## config.mk

```make
export PLATFORM = ihp-sg13g2
export DESIGN_NAME = pulse_param_loader_flat
export DESIGN_NICKNAME = d
export VERILOG_FILES = /design/src/rtl/pulse_pkg.sv /design/src/rtl/pulse_param_loader_if.sv /design/src/rtl/loader_timeout.sv /design/src/rtl/pulse_param_loader.sv /design/src/flat_wrapper.sv
export SDC_FILE = /design/constraint.sdc
export NUM_CORES = 1
export LEC_CHECK = 0
export BUFFER_PORTS_ARGS = -buffer_cell sg13g2_buf_2
export CAP_MARGIN = 30
export CELL_PAD_IN_SITES_DETAIL_PLACEMENT = 1
export CELL_PAD_IN_SITES_GLOBAL_PLACEMENT = 1
export CORE_MARGIN = 18
export CORE_UTILIZATION = 47
export DETAILED_ROUTE_END_ITERATION = 7
export PLACE_DENSITY_LB_ADDON = 0.1
export SYNTH_ARGS = -nofsm -noshare
export SYNTH_HDL_FRONTEND = slang
export SYNTH_SLANG_ARGS = --single-unit
```

## constraint.sdc

```tcl
create_clock -name clk -period 1.58 [get_ports clk]
set_input_delay 0 -clock clk [delete_from_list [all_inputs] [get_ports clk]]
set_output_delay 0 -clock clk [all_outputs]
set_load 0.03 [all_outputs]
```

## src/rtl/pulse_pkg.sv

```systemverilog
// pulse_pkg: frame layout, parameter reset defaults and FSM state shared by the loader and sequencer.
package pulse_pkg;
  localparam logic [7:0] SYNC_BYTE = 8'hAA;
  localparam int PAYLOAD_LEN = 18;
  localparam int SHADOW_MSB = PAYLOAD_LEN * 8 - 1;
  localparam int OFF_PER = 0;
  localparam int OFF_P1WID = 4;
  localparam int OFF_DEL = 6;
  localparam int OFF_P2WID = 8;
  localparam int OFF_NUT_W = 10;
  localparam int OFF_NUT_D = 11;
  localparam int OFF_CP = 13;
  localparam int OFF_P_BL = 14;
  localparam int OFF_P_BL_OFF = 15;
  localparam int OFF_BL = 17;
  localparam logic [31:0] DEF_PER = 32'h0001_0000;
  localparam logic [15:0] DEF_P1WID = 16'd30;
  localparam logic [15:0] DEF_DEL = 16'd200;
  localparam logic [15:0] DEF_P2WID = 16'd30;
  localparam logic [7:0] DEF_NUT_W = 8'd50;
  localparam logic [15:0] DEF_NUT_D = 16'd300;
  localparam logic [7:0] DEF_CP = 8'd3;
  localparam logic [7:0] DEF_P_BL = 8'd50;
  localparam logic [15:0] DEF_P_BL_OFF = 16'd100;
  localparam logic DEF_BL = 1'b1;
  typedef enum logic [1:0] {IDLE, PAYLOAD, CHECK} state_t;
endpackage

```

## src/rtl/pulse_param_loader_if.sv

```systemverilog
// pulse_param_loader_if: received-byte stream from the UART into the parameter loader.
interface pulse_param_loader_if;
  logic [7:0] rx_data;
  logic rx_valid;
  modport master(output rx_data, rx_valid);
  modport slave(input rx_data, rx_valid);
endinterface

```

## src/rtl/loader_timeout.sv

```systemverilog
// loader_timeout: inter-byte watchdog; a byte on the expiry cycle suppresses expiry.
module loader_timeout #(
  parameter int TIMEOUT_CYC = 500000
) (
  input  logic clk,
  input  logic reset,
  input  logic en,
  input  logic clr,
  output logic expire
);
  localparam int W = $clog2(TIMEOUT_CYC);
  logic [W-1:0] r_cnt;
  always_ff @(posedge clk)
    r_cnt <= (reset || clr || !en || expire) ? '0 : r_cnt + 1'b1;
  assign expire = en && !clr && r_cnt == W'(TIMEOUT_CYC - 1);
endmodule

```

## src/rtl/pulse_param_loader.sv

```systemverilog
// pulse_param_loader: parses sync/payload/checksum frames and atomically commits sequencer parameters.
module pulse_param_loader #(
  parameter logic [7:0] SYNC_BYTE = pulse_pkg::SYNC_BYTE,
  parameter int TIMEOUT_CYC = 500000
) (
  input  logic                 clk,
  input  logic                 reset,
  pulse_param_loader_if.slave  rx,
  output logic [31:0]          per,
  output logic [15:0]          p1wid,
  output logic [15:0]          del,
  output logic [15:0]          p2wid,
  output logic [7:0]           nut_w,
  output logic [15:0]          nut_d,
  output logic [7:0]           cp,
  output logic [7:0]           p_bl,
  output logic [15:0]          p_bl_off,
  output logic                 bl,
  output logic                 rx_done,
  output logic                 busy,
  output logic [7:0]           err_count
);
  import pulse_pkg::*;
  localparam int M = SHADOW_MSB;
  state_t r_state, w_next;
  logic [M:0] r_shadow;
  logic [4:0] r_idx;
  logic [7:0] r_sum;
  logic w_byte, w_last, w_expire, w_commit, w_drop;
  assign w_byte = rx.rx_valid;
  assign w_last = r_idx == 5'(PAYLOAD_LEN - 1);
  loader_timeout #(.TIMEOUT_CYC(TIMEOUT_CYC)) u_timeout (
    .clk(clk), .reset(reset), .en(busy), .clr(w_byte), .expire(w_expire)
  );
  always_ff @(posedge clk)
    r_state <= reset ? IDLE : w_next;
  always_comb begin
    w_next = w_expire ? IDLE :
             !w_byte ? r_state :
             r_state == IDLE ? (rx.rx_data == SYNC_BYTE ? PAYLOAD : IDLE) :
             r_state == PAYLOAD ? (w_last ? CHECK : PAYLOAD) : IDLE;
  end
  always_comb begin
    busy = r_state != IDLE;
    w_commit = r_state == CHECK && w_byte && rx.rx_data == r_sum;
    w_drop = w_expire || (r_state == CHECK && w_byte && rx.rx_data != r_sum);
  end
  // every frame shifts all 18 bytes through, so the shadow never needs clearing between frames
  always_ff @(posedge clk) begin
    if (reset) begin
      r_shadow <= '0;
      r_idx <= '0;
      r_sum <= '0;
    end else if (w_byte && r_state == IDLE) begin
      r_idx <= '0;
      r_sum <= '0;
    end else if (w_byte && r_state == PAYLOAD) begin
      r_shadow <= {r_shadow[M-8:0], rx.rx_data};
      r_sum <= r_sum + rx.rx_data;
      r_idx <= r_idx + 1'b1;
    end
  end
  always_ff @(posedge clk) begin
    if (reset) begin
      per <= DEF_PER;
      p1wid <= DEF_P1WID;
      del <= DEF_DEL;
      p2wid <= DEF_P2WID;
      nut_w <= DEF_NUT_W;
      nut_d <= DEF_NUT_D;
      cp <= DEF_CP;
      p_bl <= DEF_P_BL;
      p_bl_off <= DEF_P_BL_OFF;
      bl <= DEF_BL;
      rx_done <= 1'b0;
      err_count <= '0;
    end else begin
      rx_done <= w_commit;
      if (w_commit) begin
        per <= r_shadow[M-8*OFF_PER -: 32];
        p1wid <= r_shadow[M-8*OFF_P1WID -: 16];
        del <= r_shadow[M-8*OFF_DEL -: 16];
        p2wid <= r_shadow[M-8*OFF_P2WID -: 16];
        nut_w <= r_shadow[M-8*OFF_NUT_W -: 8];
        nut_d <= r_shadow[M-8*OFF_NUT_D -: 16];
        cp <= r_shadow[M-8*OFF_CP -: 8];
        p_bl <= r_shadow[M-8*OFF_P_BL -: 8];
        p_bl_off <= r_shadow[M-8*OFF_P_BL_OFF -: 16];
        bl <= r_shadow[M-8*OFF_BL-7];
      end
      if (w_drop && err_count != 8'hFF)
        err_count <= err_count + 1'b1;
    end
  end
endmodule

```

## src/flat_wrapper.sv

```systemverilog
// flat-port wrapper written by rule: the top's interface ports become plain ports
module pulse_param_loader_flat import pulse_pkg::*;
#(
  parameter logic [7:0] SYNC_BYTE = pulse_pkg::SYNC_BYTE,
  parameter int TIMEOUT_CYC = 500000
)
  (clk, reset, per, p1wid, del, p2wid, nut_w, nut_d, cp, p_bl, p_bl_off, bl, rx_done, busy, err_count, rx_rx_data, rx_rx_valid);
  pulse_param_loader_if rx_i ();
  input  logic clk;
  input  logic reset;
  output logic [31:0] per;
  output logic [15:0] p1wid;
  output logic [15:0] del;
  output logic [15:0] p2wid;
  output logic [7:0] nut_w;
  output logic [15:0] nut_d;
  output logic [7:0] cp;
  output logic [7:0] p_bl;
  output logic [15:0] p_bl_off;
  output logic bl;
  output logic rx_done;
  output logic busy;
  output logic [7:0] err_count;
  input wire logic [$bits(rx_i.rx_data)-1:0] rx_rx_data;
  input wire logic [$bits(rx_i.rx_valid)-1:0] rx_rx_valid;
  assign rx_i.rx_data = rx_rx_data;
  assign rx_i.rx_valid = rx_rx_valid;
  pulse_param_loader #(.SYNC_BYTE(SYNC_BYTE), .TIMEOUT_CYC(TIMEOUT_CYC)) u_core (.clk(clk), .reset(reset), .rx(rx_i), .per(per), .p1wid(p1wid), .del(del), .p2wid(p2wid), .nut_w(nut_w), .nut_d(nut_d), .cp(cp), .p_bl(p_bl), .p_bl_off(p_bl_off), .bl(bl), .rx_done(rx_done), .busy(busy), .err_count(err_count));
endmodule
```

Word-level counts from Yosys, hierarchy flattened --
Cells that the tools add are included.
Word-level totals: memories kept 0, word-level logic and storage cells 53, input bits 11, bits in latches 0, memory bits (writable) 0, register bits 324, memory bits (read-only) 0, output and inout port bits 147
Operators by class: reduce and logical (&&, ||, !) cells 19, bitwise gates (word level) 1, $add $sub $neg 4, order comparisons 0, divide/modulo/power cells 0, shift-type cells 0, mux-type cells 4, equal/unequal tests 8, multiply operators 0
Operators with widths (number):
- $add 19x1->19 const B | 1
- $eq 19x19->1 const B | 1
- $add 8x1->8 const B | 1
- $add 8x8->8 | 1
- $eq 8x8->1 | 1
- $eq 8x8->1 const B | 1
- $logic_and 1x1->1 | 8
- $ne 8x8->1 | 1
- $ne 8x8->1 const B | 1
- $mux 2 | 3
- $add 5x1->5 const B | 1
- $eq 5x5->1 const B | 1
- $logic_or 1x1->1 | 4
- $reduce_or 2->1 | 2
- $eq 2x1->1 const B | 1
- $eq 2x2->1 const B | 1
- $logic_not 1->1 | 2
- $logic_not 2->1 | 1
- $reduce_and 2->1 | 1
- $reduce_bool 2->1 | 1
- $mux 1 | 1
- $not 1->1 | 1

Longest topological paths before layout --
Gate-level depths: netlist of the first run.
depth in word-level cells 5, gate-level depth with buffers 9, gate-level depth less buffers 6

Hierarchy --
A second synthesis of the first run with hierarchy kept.
Second synthesis, totals: cells, all modules 1463, area total of the unflattened synthesis 25813.4 um^2
Modules (own cells, without submodules):
- pulse_param_loader | area each 24069.7 um^2, sequential area each 14941.6 um^2, instances 1, cells an instance 1368
- loader_timeout | area each 1743.6 um^2, sequential area each 930.8 um^2, instances 1, cells an instance 95

Worst setup path before layout of the first run --
No wires, ideal clock.
path kind reg-to-reg, from reg u_core.r_state[1], to reg u_core.err_count[4], data required time 1.454 ns, clock period less this slack 1.258 ns, arrival 1.131 ns, setup time 0.126 ns, path buffers 2, path slack 0.322 ns, cell stages (with the launch flop) 9, cell sequence dfrbpq_1 buf_2 or2_1 and2_1 nand4_1 a21o_2 buf_8 or3_1 a21oi_1
Between the ends: cells in the longest elaborated chain, start to end 5, elaborated cells between the ends (all ways) 8, classes of those cells eq/ne (1); reduce/logical (7)
RTL lines:
- start: declaration | line pulse_param_loader.sv:25 | state_t r_state, w_next;
- start signal: assignment | line pulse_param_loader.sv:36 | r_state <= reset ? IDLE : w_next;
- $reduce_bool 2->1 | line pulse_param_loader.sv:44 | busy = r_state != IDLE;
- named net busy | line flat_wrapper.sv:22 | output logic busy;
- $logic_and 1x1->1 (2 in series) | line loader_timeout.sv:15 | assign expire = en && !clr && r_cnt == W'(TIMEOUT_CYC - 1);
- $logic_or 1x1->1 | line pulse_param_loader.sv:46 | w_drop = w_expire || (r_state == CHECK && w_byte && rx.rx_data != r_sum);
- $logic_and 1x1->1 | line pulse_param_loader.sv:91 | if (w_drop && err_count != 8'hFF)
- end signal: assignment | line pulse_param_loader.sv:92 | err_count <= err_count + 1'b1;
- end: declaration | line pulse_param_loader.sv:21 | output logic [7:0] err_count
The timed path passes the listed nets, and every way through them passes these cells. A chain may end at the register's enable or synchronous reset.

Final worst setup path of the first run --
from reg u_core.r_sum[2], to reg u_core.per[17]
Between the ends: cells in the longest elaborated chain, start to end 2
RTL lines:
- start: declaration | line pulse_param_loader.sv:28 | logic [7:0] r_sum;
- start signal: assignment | line pulse_param_loader.sv:59 | r_sum <= r_sum + rx.rx_data;
- $eq 8x8->1 | line pulse_param_loader.sv:45 | w_commit = r_state == CHECK && w_byte && rx.rx_data == r_sum;
- $logic_and 1x1->1 | line pulse_param_loader.sv:45
- end signal: assignment | line pulse_param_loader.sv:80 | per <= r_shadow[M-8*OFF_PER -: 32];
- end: declaration | line pulse_param_loader.sv:9 | output logic [31:0] per,
Every way passes these cells.

==> metrics.txt, run 1 <==
filler instances=3627; I/O Buffers=157; Req. time, crit path=1.78 ns; Max-Cap Viols=0; fraction of layout cells with a size suffix above 1=12.6%; pwr dens=561 nW/um^2; global-route wire length before repair=83.9 mm; crit path from=u_core.r_sum[2]; Ports=158; Total GRT Usage=9.17%; setup total negative slack=0 ns; Die Footprint=74900 um^2; Post-DP Area=30500 um^2; Post-Layout Cell Count=2122; WS Path Type=register to register; top cells by area, synth=dfrbpq_1 60%, nand2_1 14%, a21oi_1 9.1%; Max Slew Vio Count=0; element type at the critical path end=register; grt ovf=0; Max Freq=0.678 GHz; clk sinks=324; ys flop type=dfrbpq_1; share of the yosys chip area belonging to registers=59.8%; post-synth cell types=35; Layout area overhead=24.6%; Final HPWL DP=41.4 mm; post-synth top area share=59.8%; Pleak=1.37 uW; Detail Route Antenna Nets=0; Gate Count Post-Synth=1504; number of remaining DRC errors=0; synthesized cell area=26600 um^2; final WL=52.9 mm; worst r2r path cells=9; arrival time at the worst endpoint=1.67 ns; GP Congestion=0.514; drt pass-1 iters=4; Via Count=11200; TritonCTS clock tree=built; Yosys warnings=1; Clock Latency Late Sink=0.33 ns; final worst slack=0.104 ns; R2R Path Start=u_core.r_sum[2]; dpl ws=0.0646 ns; TAP cells=0; clock-pin slew on the worst setup and hold paths=0.03 ns; diode count=0; Clock Tree Buf Depth=3; final setup fails=0; Crit Reg-Reg Endpoint=u_core.per[17]; Yosys top cell by area=dfrbpq_1; Core Box Area=55600 um^2; syn avg cell area=17.7 um^2; H-tree depth=3; critical path peak fanout=8; Fin. Hold Viols=0; outcome=complete, no violations; hold path startpoint=rx_rx_data[6]; fin crit period=1.48 ns; Slew @ Worst Pin=0.324 ns; Final period util=93.4%; r2r setup slk=0.10 ns; vias in the first global route=12400; initial antenna violation count=0; startpoint type of the worst setup path=register; Die Y=274 um; clock skew=0.0106 ns; initial core utilization=47.8%; worst relative slew slack=87.1%; final core occ=59.5%; average vias per placed instance=5.30; max-fanout violation count=0; nets@finish=2127; Iteration-0 DRC Markers=399; HP Class=input port to register; Root Driver=buf_8; Die Width=274 um; placed insts=2050; Peak VDD IR=56400 uV; row cnt=62; largest net degree at the start of global routing=9; Num CTS Buffers=50; drt wl/cell=24.9 um; post-route cell area=33100 um^2; CP Capture Point=u_core.per[17]; post-synthesis register bit count=324
[worst max-delay path, cell delays in order, from the launching register on]
cell      delay [ns]
dfrbpq_1        0.23
xnor2_1         0.14
nand4_1         0.13
buf_2           0.12
or3_1           0.19
buf_8           0.12
buf_1           0.12
buf_1           0.16
nand2_1         0.08
a21oi_1         0.07
[flip-flops by register name, indices dropped and copies added (netlist names), 8 cells and up]
name and cells:
u_core.per 32, u_core.p_bl 8, u_core.p1wid 16, u_core.r_sum 8, u_core.cp 8, u_core.nut_w 8
u_core.p_bl_off 16, u_core.r_shadow 144, u_core.del 16, u_core.nut_d 16, u_core.err_count 8, u_core.p2wid 16
u_core.u_timeout.r_cnt 19
[kinds of logic (layout without fill, tap and decap cells)]
kind of cell | after synthesis | in the layout | synth area share [%]
buf+inv | 129 | 424 | 5.83
xor+xnor | 39 | 39 | 2.13
compound gates | 297 | 297 | 10.4
mux | 28 | 28 | 1.91
flops | 324 | 324 | 59.8
other cells | 1 | 324 | 0.0273
simple gates | 686 | 686 | 20.0
[how the worst min path moves through the flow]
stage	end	slack (ns)	cells after the start
floorplan	u_core.r_shadow[4]	0.11	2
global placement	u_core.err_count[7]	0.21	2
detailed placement	u_core.err_count[7]	0.22	2
CTS	u_core.r_shadow[6]	0.02	4
global route	u_core.r_shadow[6]	0.04	4
finish	u_core.r_shadow[6]	0.05	4
[stage by stage]
step	hold slack (ns)	power, uW
floorplan	0.106	11300
global placement	0.214	11300
detailed placement	0.218	11300
CTS	0.0240	18600
global route	0.0375	19000
finish	0.0457	18600
[cells in the mapped netlist, types with 6 or more instances]
library cell  count
a21oi_1         265
a22oi_1           6
and2_1           12
buf_1            56
buf_2            26
buf_4             6
buf_8            24
dfrbpq_1        324
inv_1            13
mux2_1           28
nand2_1         526
nand2b_1          6
nand3_1          11
nand4_1          17
nor2_1           47
nor2b_1           8
o21ai_1          16
or2_1            32
or3_1             9
xnor2_1          24
xor2_1           15
[cell type report]
| cell class | count | area [um^2] | share of cell area [%] |
|---|---|---|---|
| Inverter | 13 | 70.8 | 0.214 |
| Timing Repair Buffer | 353 | 3260 | 9.84 |
| Tie cell | 324 | 2350 | 7.11 |
| Sequential cell | 324 | 15900 | 48.0 |
| Multi-Input combinational cell | 1050 | 9130 | 27.6 |
| Clock buffer | 57 | 2390 | 7.22 |
| Clock inverter | 1 | 10.9 | 0.0329 |
[per-layer routing]
layer / up-vias / GRT usage (%) / wire (um)
Metal1: 6106 / - / -
Metal2: 5047 / 23.4 / 29700
Metal3: 85 / 14.2 / 22700
Metal4: 0 / 0 / 477
Metal5: - / 0 / 0
[power by group]
| group | internal (uW) | total (uW) | switching, uW |
|---|---|---|---|
| combinational | 60.1 | 274 | 214 |
| sequential | 11000 | 11000 | 1.63 |
| clock | 4810 | 7270 | 2460 |
| total | 15900 | 18600 | 2680 |
[cell usage in the layout (no fill, tap or decap), types with 5 or more instances in the layout]
cell type      netlist  final
a21o_1               5      5
buf_16               4     48
nand4_1             17     17
tiehi                1    324
dlygate4sd3_1        0      9
nand2b_1             6      6
mux2_1              28     28
a21oi_1            265    265
xnor2_1             24     24
nand2_1            526    526
buf_8               24     23
buf_2               26    183
or2_1               32     32
nor3_1               5      5
buf_1               56    140
xor2_1              15     15
nor2_1              47     47
buf_4                6      7
inv_1               13     13
and2_1              12     11
nand3_1             11     11
or3_1                9      9
dfrbpq_1           324    324
a22oi_1              6      6
nor2b_1              8      8
o21ai_1             16     16
[repair_timing]
item | CTS | global route
hold buffers | 9 | 0
gates resized for setup | 0 | 1
setup buffers | 0 | 5
endpoints found under the setup margin | 0 | 81
endpoints found under the hold margin | 11 | 0
Power figures use the tool's default switching activity.
==> inputs of run 2 (changes only) <==
--- a/config.mk
+++ b/config.mk
@@ -5,6 +5,7 @@
 export SDC_FILE = /design/constraint.sdc
 export NUM_CORES = 1
 export LEC_CHECK = 0
+export ABC_AREA = 1
 export BUFFER_PORTS_ARGS = -buffer_cell sg13g2_buf_2
 export CAP_MARGIN = 30
 export CELL_PAD_IN_SITES_DETAIL_PLACEMENT = 1
==> run 2 against run 1 <==
Global-route usage increased by 0.19 points. Critical path type unchanged. Clock power decreased by 0.6%. Worst hold slack got worse by 0.019 ns. Flip-flop and latch count unchanged. Largest cell class unchanged.
==> metrics.txt, run 2 <==
Max Slew Vio Count=0 (unchanged); GP Congestion=0.506 (-1.5%); clock-pin slew on the worst setup and hold paths=0.03 ns (about the same); final core occ=62.5% (+2.9 points); combinational share of power=1.8% (+0.3 points); Fin. Hold Viols=0 (unchanged); TAP cells=0 (unchanged); crit-path most repeated cell=nor3_2; WS Path Type=register to register; Largest Register=u_core.r_shadow; Max-Cap Viols=0 (unchanged); fin crit period=1.55 ns (+0.0757 ns); crit path cell chain=nand3_1 -> nor3_2 -> nand4_1 -> nor3_2 -> nand4_1 -> nor3_2 -> nand3_1 -> nand2b_2 -> nor2b_2; Core Box Area=50600 um^2 (-8.9%); HP Class=input port to register; largest net degree at the start of global routing=9 (unchanged); Root Driver=buf_8; Ports=158 (unchanged); Die Width=264 um (-3.7%); filler instances=3237 (-11%); Sw Share=14.4% (about the same); wl on Metal2=28.9 mm (-2.6%); grt ovf=0 (unchanged); post-synth top area share=65.2% (+5.5 points); TritonCTS clock tree=built; average vias per placed instance=5.38 (+1.7%); Yosys warnings=1 (unchanged); clock skew=0.0103 ns (-0.000283 ns); worst relative slew slack=86.2% (-0.86 points); fraction of layout cells with a size suffix above 1=13.4% (+0.84 points); number of remaining DRC errors=0 (unchanged); syn avg cell area=18.1 um^2 (+2.7%); Peak VDD IR=5340 uV (-91%); post-synthesis register bit count=324 (unchanged); row cnt=59 (-4.8%); pwr dens=588 nW/um^2 (+4.8%); Regs by FF count=u_core.r_shadow (144), u_core.per (32), u_core.u_timeout.r_cnt (19); Max Freq=0.645 GHz (-4.9%); global-route wire length before repair=78.3 mm (-6.7%); RSZ-0062 raised after global routing=true; most common cell in the netlist=dfrbpq_1; drt pass-1 iters=6 (+2); Yosys top cell by area=dfrbpq_1; diode count=0 (unchanged); Die Footprint=69400 um^2 (-7.3%); Post-DP Area=28900 um^2 (-5.2%); ys flop type=dfrbpq_1; final setup fails=0 (unchanged); Metal3 WL post-DR=20.3 mm (-11%); internal power=15900 uW (+0.16%); vias in the first global route=11400 (-7.7%); most frequent cells in the layout=324 x tiehi, 322 x dfrbpq_1, 291 x o21ai_1; post-route cell area=31600 um^2 (-4.4%); clock power share=38.9% (-0.3 points); Detail Route Antenna Nets=0 (unchanged); synth cell count leaders=324 x dfrbpq_1, 291 x a21oi_1, 291 x o21ai_1; Layout area overhead=30.0%; drt wl/cell=25.1 um (+0.67%); Iteration-0 DRC Markers=532 (+33%); arrival time at the worst endpoint=1.75 ns (+0.08 ns); Req. time, crit path=1.78 ns (about the same); I/O Buffers=157 (unchanged); Seq pwr share=59.3% (about the same); Pleak=1.17 uW (-15%); Num CTS Buffers=50 (unchanged); top cells by area, synth=dfrbpq_1 65%, a21oi_1 11%, o21ai_1 11%; Worst path max stage delay=0.20 ns (-0.03 ns); Die Y=264 um (-3.7%); max-fanout violation count=0 (unchanged); element type at the critical path end=register; Gate Count Post-Synth=1341 (-11%); nets@finish=1994 (-6.3%); setup total negative slack=0 ns (unchanged); critical path peak fanout=4 (-4); H-tree depth=3 (unchanged); max FFs per register=144 (unchanged); post-synth cell types=24 (-31%); share of the yosys chip area belonging to registers=65.2% (+5.5 points); most common cell after layout, fill and taps aside=tiehi; outcome=complete, no violations; DR WL Metal4=667 um (+40%); Clock Latency Late Sink=0.32 ns (about the same); synthesized cell area=24300 um^2 (-8.4%); Via Count=10700 (-4.7%); Total GRT Usage=9.35% (+0.19 points); r2r setup slk=0.03 ns (-0.08 ns); Clock Tree Buf Depth=3 (unchanged); clk sinks=324 (unchanged); Slew @ Worst Pin=0.346 ns (+0.0215 ns); startpoint type of the worst setup path=register; final WL=49.9 mm (-5.6%); initial core utilization=48.0% (+0.26 points); Final HPWL DP=38.5 mm (-7.2%); Final period util=98.2% (+4.8 points); critical path's slowest cell=nand4_1; sw power=2680 uW (+0.11%); initial antenna violation count=0 (unchanged)
run 2: cell types whose count changed after synthesis, moves of 9 or more:
cell | previous run | this run
nand2_1 | 526 | 37
o21ai_1 | 16 | 291
inv_1 | 13 | 171
buf_1 | 56 | 99
or2_1 | 32 | 0
mux2_1 | 28 | 0
a21oi_1 | 265 | 291
buf_2 | 26 | 0
buf_8 | 24 | 0
nor3_1 | 5 | 26
xnor2_1 | 24 | 6
nand4_1 | 17 | 5
and2_1 | 12 | 3
or3_1 | 9 | 0
run 2: path summary, 6_finish.rpt:
| check | startpoint | end | cells past startpoint |
|---|---|---|---|
| worst min register to register | u_core.u_timeout.r_cnt[0] | u_core.u_timeout.r_cnt[0] | 1 |
| worst max register to register | u_core.u_timeout.r_cnt[1] | u_core.u_timeout.r_cnt[18] | 9 |
| worst min-delay path | reset | u_core.r_idx[3] | 4 |
| worst max-delay path | u_core.u_timeout.r_cnt[1] | u_core.u_timeout.r_cnt[18] | 9 |
run 2: cells by family (layout without fill, tap and decap cells):
family                 after synthesis  in the layout  share of synthesized area [%]
AO/OA/AOI/OAI                      588            588                           22.0
XOR/XNOR                            15             15                          0.895
buffers and inverters              270            595                           6.78
flip-flops                         324            324                           65.2
other                                1            324                         0.0298
AND/OR/NAND/NOR                    143            143                           5.03
run 2: through the flow:
| stage | power [uW] | hold slack [ns] | worst slack, ns | cells |
|---|---|---|---|---|
| global placement | 11400 | 0.218 | 0.0742 | 1908 |
| global route | 19000 | 0.0231 | -0.0899 | 1989 |
| detailed placement | 11400 | 0.226 | -0.0138 | 1908 |
| CTS | 18600 | 0.00352 | 0.00245 | 1975 |
| finish | 18600 | 0.0265 | 0.0285 | 1989 |
| floorplan | 11300 | 0.112 | 0.0809 | 1664 |
run 2: routing by layer:
layer | global-route usage [%] | part of all wire (%)
Metal2 | 24.5 | 58
Metal4 | 0.218 | 1.3
Metal3 | 13.9 | 41
Metal5 | 0 | 0
run 2: layout make-up:
| class | instances | area (um^2) | area share, % |
|---|---|---|---|
| clock inverter | 1 | 10.9 | 0.0344 |
| multi-input combinational | 746 | 6850 | 21.7 |
| timing repair buffer | 366 | 3210 | 10.1 |
| inverter | 171 | 933 | 2.95 |
| clock buffer | 57 | 2390 | 7.56 |
| sequential | 324 | 15900 | 50.2 |
| tie | 324 | 2350 | 7.44 |
run 2: power by group through the flow:
stage	Clock, uW	Sequential [uW]	Combinational [uW]
floorplan	0	11100	204
global placement	0	11100	284
detailed placement	0	11100	291
CTS	7310	11000	308
global route	7600	11000	377
finish	7230	11000	330
run 2: critical path: cells and delay by family, from the launching register on:
kind	cells	cell delay, ns
flip-flops	1	0.19
AND/OR/NAND/NOR	9	1.24
run 2: repair_timing:
action | in CTS | in global routing
pin swaps | 0 | 10
hold endpoints to repair | 11 | 0
setup buffers | 0 | 14
resized for setup | 3 | 13
hold buffers | 9 | 0
setup endpoints to repair | 4 | 124
